**src/rtl/hamming_tx_encoder_pkg.sv**
```systemverilog
// Shared Hamming(12,8) definitions used by the encoder and decoder stages.
// Positions are zero-based codeword bit indices (bit i = Hamming position i+1).
package hamming_tx_encoder_pkg;

    localparam int unsigned MSG_W   = 8;
    localparam int unsigned CW_W    = 12;
    localparam int unsigned ERR_W   = 4;
    localparam int unsigned NUM_PAR = 4;

    localparam int unsigned PAR_POS [NUM_PAR] = '{0, 1, 3, 7};
    // DATA_POS[i] is the codeword bit that carries message bit m[i].
    localparam int unsigned DATA_POS [MSG_W] = '{2, 4, 5, 6, 8, 9, 10, 11};

    localparam logic [ERR_W-1:0] ERR_NONE = '0;

    typedef logic [CW_W-1:0]  codeword_t;
    typedef logic [MSG_W-1:0] msg_t;

endpackage

```
**src/rtl/hamming_enc_core.sv**
```systemverilog
// Combinational Hamming(12,8) parity generator.
module hamming_enc_core
    import hamming_tx_encoder_pkg::*;
(
    input  logic [7:0]  msg_i,
    output logic [11:0] code_o
);

    codeword_t code;

    always_comb begin
        code = '0;
        for (int unsigned i = 0; i < MSG_W; i++) begin
            code[4'(DATA_POS[i])] = msg_i[3'(i)];
        end
        // Parity at position p+1 covers every position whose index shares that bit.
        for (int unsigned p = 0; p < NUM_PAR; p++) begin
            for (int unsigned j = 0; j < CW_W; j++) begin
                if ((j != PAR_POS[p]) && (((j + 1) & (PAR_POS[p] + 1)) != 0)) begin
                    code[4'(PAR_POS[p])] = code[4'(PAR_POS[p])] ^ code[4'(j)];
                end
            end
        end
    end

    assign code_o = code;

endmodule

```
**src/rtl/hamming_tx_encoder.sv**
```systemverilog
// Hamming(12,8) transmit stage: encode, optional single-bit error injection,
// 2-entry output FIFO and a delivered-word counter.
module hamming_tx_encoder #(
    parameter int unsigned MSG_W = hamming_tx_encoder_pkg::MSG_W,
    parameter int unsigned CW_W  = hamming_tx_encoder_pkg::CW_W
) (
    input  logic            clk,
    input  logic            rst,
    input  logic            in_valid,
    output logic            in_ready,
    input  logic [MSG_W-1:0] in_data,
    input  logic [3:0]      err_pos,
    output logic            out_valid,
    input  logic            out_ready,
    output logic [CW_W-1:0] out_code,
    output logic [7:0]      tx_count
);

    import hamming_tx_encoder_pkg::*;

    logic [CW_W-1:0] enc_code;
    logic [CW_W-1:0] inj_code;
    logic            inj_en;

    logic [CW_W-1:0] head_q, head_d;
    logic [CW_W-1:0] tail_q, tail_d;
    logic [1:0]      count_q, count_d;
    logic [7:0]      tx_count_q, tx_count_d;

    logic push;
    logic pop;

    hamming_enc_core u_enc_core (
        .msg_i  (in_data),
        .code_o (enc_code)
    );

    assign inj_en   = (err_pos != ERR_NONE) && (err_pos <= 4'(CW_W));
    assign inj_code = inj_en ? (enc_code ^ (CW_W'(1) << (err_pos - 4'd1))) : enc_code;

    assign in_ready  = (count_q < 2'd2);
    assign out_valid = (count_q != 2'd0);
    assign out_code  = head_q;
    assign tx_count  = tx_count_q;

    assign push = in_valid && in_ready;
    assign pop  = out_valid && out_ready;

    // head_q is the FIFO head and keeps its last value once the FIFO drains.
    always_comb begin
        head_d     = head_q;
        tail_d     = tail_q;
        count_d    = count_q;
        tx_count_d = tx_count_q;
        if (pop) begin
            tx_count_d = tx_count_q + 8'd1;
        end
        case (count_q)
            2'd0: begin
                if (push) begin
                    head_d  = inj_code;
                    count_d = 2'd1;
                end
            end
            2'd1: begin
                if (push && pop) begin
                    head_d = inj_code;
                end else if (push) begin
                    tail_d  = inj_code;
                    count_d = 2'd2;
                end else if (pop) begin
                    count_d = 2'd0;
                end
            end
            2'd2: begin
                if (pop) begin
                    head_d  = tail_q;
                    count_d = 2'd1;
                end
            end
            default: begin
                count_d = 2'd0;
            end
        endcase
    end

    always_ff @(posedge clk) begin
        if (!rst) begin
            head_q     <= '0;
            tail_q     <= '0;
            count_q    <= 2'd0;
            tx_count_q <= 8'd0;
        end else begin
            head_q     <= head_d;
            tail_q     <= tail_d;
            count_q    <= count_d;
            tx_count_q <= tx_count_d;
        end
    end

endmodule

```
**config.mk**
```make
export PLATFORM = ihp-sg13g2
export DESIGN_NAME = hamming_tx_encoder
export DESIGN_NICKNAME = d
export VERILOG_FILES = /design/src/rtl/hamming_tx_encoder_pkg.sv /design/src/rtl/hamming_enc_core.sv /design/src/rtl/hamming_tx_encoder.sv
export SDC_FILE = /design/constraint.sdc
export NUM_CORES = 1
export LEC_CHECK = 0
export ABC_AREA = 1
export BUFFER_PORTS_ARGS = -buffer_cell sg13g2_buf_2
export CAP_MARGIN = 20
export CORE_UTILIZATION = 40
export CTS_BUF_LIST = sg13g2_buf_4
export CTS_CLUSTER_DIAMETER = 80
export CTS_CLUSTER_SIZE = 8
export DETAILED_ROUTE_END_ITERATION = 10
export GPL_ROUTABILITY_DRIVEN = 0
export PLACE_DENSITY = 0.72
export REMOVE_ABC_BUFFERS = 1
export SKIP_CTS_REPAIR_TIMING = 1
export SLEW_MARGIN = 0
export SYNTH_ARGS = -nofsm -noshare
export SYNTH_HDL_FRONTEND = slang
export SYNTH_SLANG_ARGS = --single-unit
```
**constraint.sdc**
```tcl
create_clock -name clk -period 1.1 [get_ports clk]
set_input_delay 0.22 -clock clk [delete_from_list [all_inputs] [get_ports clk]]
set_output_delay 0.22 -clock clk [all_outputs]
set_load 0.01 [all_outputs]
```
**ihp-sg13g2_excerpts/config.mk**
```make
# Excerpt of ihp-sg13g2/config.mk
# A value set with ?= is a default, which the design's own settings replace.
export DONT_USE_CELLS += \
sg13g2_lgcp_1 \
sg13g2_sighold \
sg13g2_slgcp_1 \
sg13g2_dfrbp_2
export MIN_ROUTING_LAYER    ?= Metal2
export MAX_ROUTING_LAYER    ?= Metal5
```
**ihp-sg13g2_excerpts/tech.lef**
```lef
# Excerpt of ihp-sg13g2/lef/sg13g2_tech.lef
LAYER Metal2
  TYPE ROUTING ;
  DIRECTION VERTICAL ;
  PITCH 0.48 ;
  WIDTH 0.20 ;
END Metal2
LAYER Metal3
  TYPE ROUTING ;
  DIRECTION HORIZONTAL ;
  PITCH 0.42 ;
  WIDTH 0.20 ;
END Metal3
LAYER Metal4
  TYPE ROUTING ;
  DIRECTION VERTICAL ;
  PITCH 0.48 ;
  WIDTH 0.20 ;
END Metal4
LAYER Metal5
  TYPE ROUTING ;
  DIRECTION HORIZONTAL ;
  PITCH 0.42 ;
  WIDTH 0.20 ;
END Metal5
# Excerpt of ihp-sg13g2/lef/sg13g2_stdcell.lef
SITE CoreSite
  CLASS CORE ;
  SIZE 0.48 BY 3.78 ;
END CoreSite
```
**ihp-sg13g2_excerpts/setRC.tcl**
```tcl
# Excerpt of ihp-sg13g2/setRC.tcl
# Resistance in kohm and capacitance in pF, per um of wire. Final timing uses extracted values instead.
set_layer_rc -layer Metal2 -resistance 2.53519E-03 -capacitance 1.69121E-04
set_layer_rc -layer Metal3 -resistance 1.54329E-03 -capacitance 1.82832E-04
set_layer_rc -layer Metal4 -resistance 6.31424E-04 -capacitance 1.66454E-04
set_layer_rc -layer Metal5 -resistance 6.84051E-04 -capacitance 8.57431E-05
set_wire_rc -signal -resistance 2.07259E-03 -capacitance 1.73072E-04
set_wire_rc -clock -resistance 2.48603E-03 -capacitance 1.44812E-04
```
**ihp-sg13g2_excerpts/cells.lib**
```liberty
/* An excerpt, not the whole library; the values are those that the flow read. Cells: for some kinds
   of gate, the type with the most total area after synthesis. Some cells of the worst setup path
   after layout are included. Delay tables are given for some arcs of that path, cut to the rows and
   columns near its slews and loads. Of an arc's conditions, only those that set its delay on the
   path are kept. Everything else is left out. */
/* ihp-sg13g2/lib/sg13g2_stdcell_typ_1p20V_25C.lib */
library (sg13g2_stdcell_typ_1p20V_25C) {
  delay_model : table_lookup;
  capacitive_load_unit (1,pf);
  leakage_power_unit : "1pW";
  time_unit : "1ns";
  voltage_unit : "1V";
  input_threshold_pct_fall : 50;
  input_threshold_pct_rise : 50;
  nom_temperature : 25;
  nom_voltage : 1.2;
  output_threshold_pct_fall : 50;
  output_threshold_pct_rise : 50;
  slew_lower_threshold_pct_fall : 20;
  slew_lower_threshold_pct_rise : 20;
  slew_upper_threshold_pct_fall : 80;
  slew_upper_threshold_pct_rise : 80;
  operating_conditions (sg13g2_stdcell_typ_1p20V_25C) {
    process : 1;
    temperature : 25;
    voltage : 1.2;
  }
  lu_table_template (TIMING_DELAY_7x7ds1) {
    variable_1 : input_net_transition;
    variable_2 : total_output_net_capacitance;
  }
  cell (sg13g2_a21oi_1) {
    area : 9.072;
    cell_leakage_power : 114.477;
    pin (Y) {
      direction : "output";
      function : "!((A1*A2)+B1)";
      max_capacitance : 0.3;
      timing () {
        related_pin : "B1";
        timing_sense : negative_unate;
        timing_type : combinational;
        when : "(A1 * !A2)";
        cell_rise (TIMING_DELAY_7x7ds1) {
          index_1 ("0.0186, 0.0966");
          index_2 ("0.001, 0.0234");
          values ( \
            "0.0442518, 0.177882", \
            "0.0714742, 0.213119" \
          );
        }
      }
    }
    pin (A1) {
      direction : "input";
      capacitance : 0.00301392;
      rise_capacitance : 0.00298592;
      fall_capacitance : 0.00304192;
    }
    pin (A2) {
      direction : "input";
      capacitance : 0.00304949;
      rise_capacitance : 0.00309582;
      fall_capacitance : 0.00300316;
    }
    pin (B1) {
      direction : "input";
      capacitance : 0.00287829;
      rise_capacitance : 0.0029488;
      fall_capacitance : 0.00280779;
    }
  }
  cell (sg13g2_buf_8) {
    area : 23.5872;
    pin (X) {
      direction : "output";
      function : "A";
      max_capacitance : 2.4;
      timing () {
        related_pin : "A";
        timing_sense : positive_unate;
        timing_type : combinational;
        cell_rise (TIMING_DELAY_7x7ds1) {
          index_1 ("0.0186, 0.0966, 0.174");
          index_2 ("0.001, 0.1872, 0.312");
          values ( \
            "0.0558704, 0.128711, 0.172578", \
            "0.0936785, 0.167695, 0.211413", \
            "0.118276, 0.194256, 0.23788" \
          );
        }
      }
    }
    pin (A) {
      direction : "input";
      capacitance : 0.00856578;
      rise_capacitance : 0.00870885;
      fall_capacitance : 0.00842272;
    }
  }
  cell (sg13g2_dfrbpq_1) {
    area : 48.9888;
    cell_leakage_power : 510.516;
    pin (Q) {
      direction : "output";
      function : "IQ";
      max_capacitance : 0.3;
      timing () {
        related_pin : "CLK";
        timing_sense : non_unate;
        timing_type : rising_edge;
        cell_fall (TIMING_DELAY_7x7ds1) {
          index_1 ("0.0186, 0.0966");
          index_2 ("0.001, 0.0234");
          values ( \
            "0.154285, 0.209118", \
            "0.191894, 0.246853" \
          );
        }
      }
    }
    pin (CLK) {
      direction : "input";
      capacitance : 0.00276968;
      rise_capacitance : 0.00296935;
      fall_capacitance : 0.00253673;
    }
    pin (D) {
      direction : "input";
      capacitance : 0.00141962;
      rise_capacitance : 0.00140953;
      fall_capacitance : 0.00142972;
    }
    pin (RESET_B) {
      direction : "input";
      capacitance : 0.00508666;
      rise_capacitance : 0.00509659;
      fall_capacitance : 0.00507838;
    }
    ff (IQ,IQN) {
      clear : "RESET_B'";
      clocked_on : "CLK";
      next_state : "D";
    }
  }
  cell (sg13g2_inv_2) {
    area : 7.2576;
    pin (Y) {
      direction : "output";
      function : "!(A)";
      max_capacitance : 0.6;
      timing () {
        related_pin : "A";
        timing_sense : negative_unate;
        timing_type : combinational;
        cell_rise (TIMING_DELAY_7x7ds1) {
          index_1 ("0.0186, 0.0966, 0.174");
          index_2 ("0.001, 0.0468, 0.078");
          values ( \
            "0.0178818, 0.0843021, 0.127549", \
            "0.0336635, 0.126716, 0.171697", \
            "0.0413265, 0.160105, 0.210484" \
          );
        }
      }
    }
    pin (A) {
      direction : "input";
      capacitance : 0.00567488;
      rise_capacitance : 0.0057764;
      fall_capacitance : 0.00557335;
    }
  }
  cell (sg13g2_nand2_1) {
    area : 7.2576;
    cell_leakage_power : 81.2456;
    pin (Y) {
      direction : "output";
      function : "!(A*B)";
      max_capacitance : 0.3;
    }
    pin (A) {
      direction : "input";
      capacitance : 0.00288593;
      rise_capacitance : 0.00292764;
      fall_capacitance : 0.00284422;
    }
    pin (B) {
      direction : "input";
      capacitance : 0.00297812;
      rise_capacitance : 0.00309603;
      fall_capacitance : 0.0028602;
    }
  }
  cell (sg13g2_o21ai_1) {
    area : 9.072;
    cell_leakage_power : 126.64;
    pin (Y) {
      direction : "output";
      function : "!((A1+A2)*B1)";
      max_capacitance : 0.3;
      timing () {
        related_pin : "A2";
        timing_sense : negative_unate;
        timing_type : combinational;
        cell_fall (TIMING_DELAY_7x7ds1) {
          index_1 ("0.0186, 0.0966");
          index_2 ("0.001, 0.0234");
          values ( \
            "0.0393224, 0.133673", \
            "0.0625656, 0.168741" \
          );
        }
      }
    }
    pin (A1) {
      direction : "input";
      capacitance : 0.00337155;
      rise_capacitance : 0.00346418;
      fall_capacitance : 0.00327892;
    }
    pin (A2) {
      direction : "input";
      capacitance : 0.0033406;
      rise_capacitance : 0.00352754;
      fall_capacitance : 0.00315366;
    }
    pin (B1) {
      direction : "input";
      capacitance : 0.00320963;
      rise_capacitance : 0.00329962;
      fall_capacitance : 0.00311964;
    }
  }
  cell (sg13g2_xnor2_1) {
    area : 14.5152;
    cell_leakage_power : 194.767;
    pin (Y) {
      direction : "output";
      function : "!(A^B)";
      max_capacitance : 0.3;
    }
    pin (A) {
      direction : "input";
      capacitance : 0.00562179;
      rise_capacitance : 0.00565498;
      fall_capacitance : 0.0055886;
    }
    pin (B) {
      direction : "input";
      capacitance : 0.00508831;
      rise_capacitance : 0.00510961;
      fall_capacitance : 0.00506701;
    }
  }
}
```
Yosys cells after proc, flatten, opt, wreduce, memory -nomap -nowiden --
Index checks and enable logic that the tools add are counted.
Storage, ports and cells: latch bits 0, input bits 16, memory bits (writable) 0, flip-flop bits (word level) 34, bits in read-only memories 0, logic and storage cells 54, memories 0, output and inout bits 22
Cells by class: magnitude comparators 2, add/subtract/negate cells 2, multiply operators 0, reductions and logical operators 11, mux-type cells 11, div/mod/pow operators 0, equality and inequality tests 7, shift-type cells 1, bitwise operators 16
Operator list (number):
- 2-to-1 mux 12 bit | 4
- case mux 12 bit (3 select lines) | 1
- bitwise XOR 1 bit | 14
- << shifter 1 x 4 -> 12 bit (first input constant) | 1
- bitwise XOR 12 bit | 1
- 2-to-1 mux 2 bit | 5
- adder 8 x 1 -> 8 bit (second input constant) | 1
- != test 2 bit (second input constant) | 4
- AND reduction 4 bit | 2
- case mux 2 bit (3 select lines) | 1
- less-or-equal comparator 4 bit (second input constant) | 1
- logical AND 1 bit | 4
- nonzero test 4 bit | 1
- subtractor 4 x 1 -> 4 bit (second input constant) | 1
- != test 3 bit (second input constant) | 1
- AND reduction 3 bit | 1
- nonzero test 3 bit | 1
- equality test 2 x 1 -> 1 bit (second input constant) | 1
- equality test 2 bit (second input constant) | 1
- logical NOT 2 bit | 1
- less-than comparator 2 bit (second input constant) | 1
- nonzero test 2 bit | 1
- NOT 1 bit | 1

Depth between registers and ports, before layout --
depth after elaboration 8, gate-level depth with buffers 9, depth with buffers taken out 8

Modules after synthesis --
Synthesis repeated with hierarchy kept, for this count alone.
Second synthesis, totals: cells, all modules 249, area, all modules 3705.0 um^2
Modules (own cells, without submodules):
- hamming_tx_encoder | times used 1, cells an instance 208, seq. area each 1665.6 um^2, area each 3345.8 um^2
- hamming_enc_core | times used 1, cells an instance 41, seq. area each 0.0 um^2, area each 359.3 um^2

Worst setup path before layout --
OpenSTA, ideal clock, no wires.
path type flip-flop to flip-flop, start register count_q[0], end register tx_count_q[5] (netlist: tx_count[5]), cell stages (with the launch flop) 9, slack 175 ps, period minus slack after synthesis 925 ps, setup time 129 ps, arrival time 796 ps, required time 971 ps, path buffers 0, cell sequence dfrbpq_1 > inv_4 > nand2_2 > nand2_2 > nor3_2 > nand2_2 > nor3_2 > nor2_1 > nor3_1
On the way: longest elaborated chain between the ends 2
Ends and longest elaborated chain:
- start: declaration | line hamming_tx_encoder.sv:27 | logic [1:0] count_q, count_d;
- start signal: assignment | line hamming_tx_encoder.sv:96 | count_q <= count_d;
- nonzero test 2 bit | line hamming_tx_encoder.sv:42 | assign out_valid = (count_q != 2'd0);
- named net out_valid | line hamming_tx_encoder.sv:13 | output logic out_valid,
- logical AND 1 bit | line hamming_tx_encoder.sv:47 | assign pop = out_valid && out_ready;
- end signal: assignment | line hamming_tx_encoder.sv:97 | tx_count_q <= tx_count_d;
- end: declaration | line hamming_tx_encoder.sv:28 | logic [7:0] tx_count_q, tx_count_d;
The timed path passes the listed nets, and every way through them passes these cells. A chain may end at the register's enable or synchronous reset.

Final worst setup path --
start register count_q[1], end register tail_q[2]
On the way: longest elaborated chain between the ends 5, elaborated cells between the ends (all ways) 8, classes of those cells 1 x order compare; 1 x eq/ne; 1 x bitwise; 5 x reduce/logical
Ends and longest elaborated chain:
- less-than comparator 2 bit / nonzero test 2 bit (equally long branches) | line hamming_tx_encoder.sv:41, hamming_tx_encoder.sv:42
- logical AND 1 bit, on equally long branches | line hamming_tx_encoder.sv:46, hamming_tx_encoder.sv:47
- logical AND 1 bit | line hamming_tx_encoder.sv:66 | if (push && pop) begin
- NOT 1 bit (no line)
- AND reduction 3 bit (no line) *
- end signal: assignment | line hamming_tx_encoder.sv:95 | tail_q <= tail_d;
- end: declaration | line hamming_tx_encoder.sv:26 | logic [CW_W-1:0] tail_q, tail_d;
Every way passes the cells marked *; elsewhere a longest branch is shown, timed or not.

The excerpt's cells in the synthesized netlist --
Instances and area:
- dfrbpq_1 | number 34, area of all instances 1665.6 um^2
- a21oi_1 | number 41, area of all instances 372.0 um^2
- o21ai_1 | number 25, area of all instances 226.8 um^2
- xnor2_1 | number 15, area of all instances 217.7 um^2
- nand2_1 | number 21, area of all instances 152.4 um^2
- buf_8 | number 1, area of all instances 23.6 um^2
- inv_2 | number 1, area of all instances 7.3 um^2
- other types (17) | number 93, area of all instances 829.2 um^2
- all cells | number 231, area of all instances 3494.5 um^2

Cell delays on the worst setup path of the routed design --
Extracted parasitics: loads include the wires, and delays are computed at the effective capacitance, not at the whole load.
Launch: path type flip-flop to flip-flop, clock arrival at the launching flip-flop 0.2247 ns
Arcs:
- dfrbpq_1 | pins CLK to Q, transitions rise to fall, input wire delay 0.0000 ns, input slew 0.0420 ns, fanout 2, load 0.0148 pF, cell delay 0.1992 ns
- inv_4 | pins A to Y, transitions fall to rise, input wire delay 0.0001 ns, input slew 0.0533 ns, fanout 5, load 0.0252 pF, cell delay 0.0440 ns
- nand2_1 | pins A to Y, transitions rise to fall, input wire delay 0.0002 ns, input slew 0.0376 ns, fanout 1, load 0.0062 pF, cell delay 0.0584 ns
- inv_2 | pins A to Y, transitions fall to rise, input wire delay 0.0000 ns, input slew 0.0484 ns, fanout 3, load 0.0124 pF, cell delay 0.0429 ns
- nand2_1 | pins A to Y, transitions rise to fall, input wire delay 0.0001 ns, input slew 0.0364 ns, fanout 2, load 0.0102 pF, cell delay 0.0758 ns
- nor2_2 | pins A to Y, transitions fall to rise, input wire delay 0.0001 ns, input slew 0.0732 ns, fanout 5, load 0.0178 pF, cell delay 0.1096 ns
- buf_2 | pins A to X, transitions rise to rise, input wire delay 0.0001 ns, input slew 0.0922 ns, fanout 3, load 0.0182 pF, cell delay 0.1179 ns
- buf_8 | pins A to X, transitions rise to rise, input wire delay 0.0002 ns, input slew 0.0490 ns, fanout 8, load 0.0378 pF, cell delay 0.0848 ns
- o21ai_1 | pins A2 to Y, transitions rise to fall, input wire delay 0.0008 ns, input slew 0.0323 ns, fanout 1, load 0.0045 pF, cell delay 0.0585 ns
- a21oi_1 | pins B1 to Y, transitions fall to rise, input wire delay 0.0000 ns, input slew 0.0622 ns, fanout 1, load 0.0041 pF, cell delay 0.0787 ns
End of the path: arrival time 1.0963 ns, required time 1.1970 ns, slack 0.1007 ns

==> results.md <==
- Critical path capture point type: flip-flop
- Max Freq: roughly 1000 MHz
- Clock skew: approximately 0.0046 ns
- Synth unique cells: 24
- R2r worst-path depth: 9
- Max_slew headroom: 91.3%
- CP most frequent cell: nand2_1
- Area delta synth->final: 24.0%
- Unrepaired setup endpoints after global routing: no
- Initial DRT Pass Iterations: 4
- Main flop type after synthesis: dfrbpq_1
- DR WL Metal4: 136 um
- Total Wirelength: 6540 um
- Cell taking the most area after synthesis: dfrbpq_1
- Layout Utilization: between 50% and 60%
- Pwr dens: approximately 640 nW/um^2
- Post-synth top cells: a21oi_1 (41), dfrbpq_1 (34), o21ai_1 (25)
- Slew Viols, Final: 0
- Critical Path, Cell by Cell: inv_4, nand2_1, inv_2, nand2_1, nor2_2, buf_2, buf_8, o21ai_1, a21oi_1
- Skew-Pair Late Insertion Delay: 0.22 ns
- Critical Path RT: 1.20 ns
- Worst Hold Path EP: out_code[9]$_SDFFE_PN0P_
- Setup TNS: 0 ns
- Post-synthesis compound-gate area fraction: 17.1%
- Count leader, synth: a21oi_1
- Tot Pwr: 2.79 mW
- Post-synthesis cell count: about 230
- Tap cells: 0
- Synth warn: 1
- Global-route wire length before repair: 10600 um
- FILL cells: roughly 520
- Vias: 1716
- Initial Util: 41.4%
- Core area: 8450 um^2
- Mapped Area: 3490 um^2
- Row count: 24
- Num CTS Buffers: 9
- XOR/XNOR Fraction of Synth Area: about a tenth
- Mapped Avg Cell Area: 15.1 um^2
- Detail Route Metal3 WL: about 3000 um
- Total track usage: just under 6%
- Yosys reg bits: 34
- Crit path launch type: flip-flop
- CTS tree: built
- Outcome: finished, final reports clean
- Tightest Pin Transition: approximately 0.22 ns
- Crit. Startpoint: count_q[1]$_SDFFE_PN0P_
- Port Buffers: 37
- DIE HEIGHT: 128 um
- Mux contribution to synthesized area: 0%
- Simple-Gate Fraction of Synth Area: about 18%
- Max H-tree Level: 3
- DRT antenna net count: 0
- VDD IR-drop max: about 0.0060 V
- Sequential area share after synthesis: 47.7%
- Hold Path Class: in2reg
- Worst Hold Launch: rst
- Critical Path AT: ~1.1 ns
- Root Driver: buf_4
- Worst Hold Path Cells: 3
- Kind of critical path: reg2reg
- CP Max Fanout: 8
- DP Wirelength: 5150 um
- Final hold violation count: 0
- Worst reg-to-reg setup slack: 0.10 ns
- DRT Metal2 WL: 3330 um
- Iter 0 DRT Violations: 101
- Reg clk slew, reported paths: 0.04 ns
- Critical R2R Launch: count_q[1]$_SDFFE_PN0P_
- Die area: 16500 um^2
- Largest net degree at the start of global routing: 9
- CP max stage cell: dfrbpq_1
- Main combinational cell family by area after synthesis: simple AND/OR/NAND/NOR gates
- Setup violators final: 0
- Synth area leaders: dfrbpq_1 (48%), a21oi_1 (11%), o21ai_1 (6.5%), xnor2_1 (6.2%), nand2_1 (4.4%)
- Nets: 342
- # IOs: 38
- Maximum cell stage delay along the critical path: 0.20 ns
- Max-fanout violation count: 0
- Max-Cap Viols: 0
- CTS sink count: 34
- Initial antenna violation count: 0
- Die W: 128 um
- Leak: 273 nW
- Share of layout cells above drive strength 1: 19.4%
- Number of global-route vias before repair: 1813
- Hold Slack: between 0.2 and 0.25 ns
- DR WL/cell: 19.8 um
- Final period utilization: 90.8%
- Max Root-Sink Buffers: 2
- Gr ovfl total: 0
- DR vias/cell: around 5.2
- Residual DRC count: 0
- Post-synth top area share: 47.7%
- # diodes: 0
- Post-route minimum period: ~1.0 ns
- Crit Reg-Reg Endpoint: tail_q[2]$_SDFFE_PN0P_
[worst max path at each step]
| stage | end | slack (ns) |
|---|---|---|
| after detailed placement | out_code[0]$_SDFFE_PN0P_ | 0.02 |
| after floorplan | out_code[10]$_SDFFE_PN0P_ | -0.05 |
| after global placement | out_code[0]$_SDFFE_PN0P_ | 0.05 |
| final | tail_q[2]$_SDFFE_PN0P_ | 0.10 |
| after global routing | tail_q[2]$_SDFFE_PN0P_ | 0.01 |
| after CTS | tx_count[5]$_SDFFE_PN0P_ | 0.07 |
[report_power, final]
| part | internal, mW | switching [mW] |
|---|---|---|
| clock | 0.316 | 0.309 |
| combinational | 0.151 | 0.211 |
| sequential | 1.77 | 0.0327 |
[routing by layer]
layer	track usage (%)	part of all wire (%)	vias to the layer above
Metal1	-	-	949
Metal2	13.9	51	746
Metal3	9.74	47	21
Metal4	0.0866	2.1	0
Metal5	0	0	-
[through the flow]
step	cell area, um^2	worst slack, ns	instances
4_1_cts	4300	0.0740	326
2_1_floorplan	3630	-0.0538	254
3_5_place_dp	4140	0.0209	311
6_report	4330	0.101	330
3_3_place_gp	4140	0.0493	311
5_1_grt	4330	0.0112	330
[cell usage in the layout, fill, tap and decap left out]
| cell | n |
|---|---|
| dfrbpq_2 | 1 |
| xnor2_1 | 15 |
| nand2_1 | 21 |
| tiehi | 34 |
| buf_1 | 18 |
| nor2_1 | 14 |
| nor2_2 | 3 |
| inv_4 | 2 |
| inv_1 | 27 |
| o21ai_1 | 25 |
| nand2b_1 | 6 |
| nand2_2 | 3 |
| a21oi_1 | 41 |
| buf_2 | 42 |
| buf_8 | 1 |
| nor3_1 | 9 |
| dfrbpq_1 | 33 |
| nor3_2 | 2 |
| nand4_1 | 2 |
| inv_2 | 1 |
| xor2_1 | 10 |
| nor4_1 | 3 |
| buf_4 | 9 |
| nand3_1 | 6 |
| nor2b_1 | 2 |
[cells by family after synthesis]
| family | Yosys count |
|---|---|
| other | 1 |
| buffers and inverters | 34 |
| and+or+nand+nor | 71 |
| AOI/OAI and AO/OA | 66 |
| xor gates and xnor gates | 25 |
| DFF | 34 |
[sequential cells by signal, summed over array words and instances (netlist names)]
register,cells
count_q,2
tail_q,12
tx_count,8
out_code,12
[critical path, delay by kind of cell (launching register included)]
kind | cells | cell delay, ns
compound gates | 2 | 0.14
buf+inv | 4 | 0.28
flops | 1 | 0.20
simple gates | 3 | 0.25
[final cells by class]
type	count	area, um^2	area share [%]
clock inverter	6	32.7	0.754
timing repair buffer	61	535	12.4
multi-input combinational	162	1580	36.4
sequential	34	1670	38.5
inverter	24	143	3.31
tie	34	247	5.70
clock buffer	9	131	3.02
(Power assumes the default switching activity.)
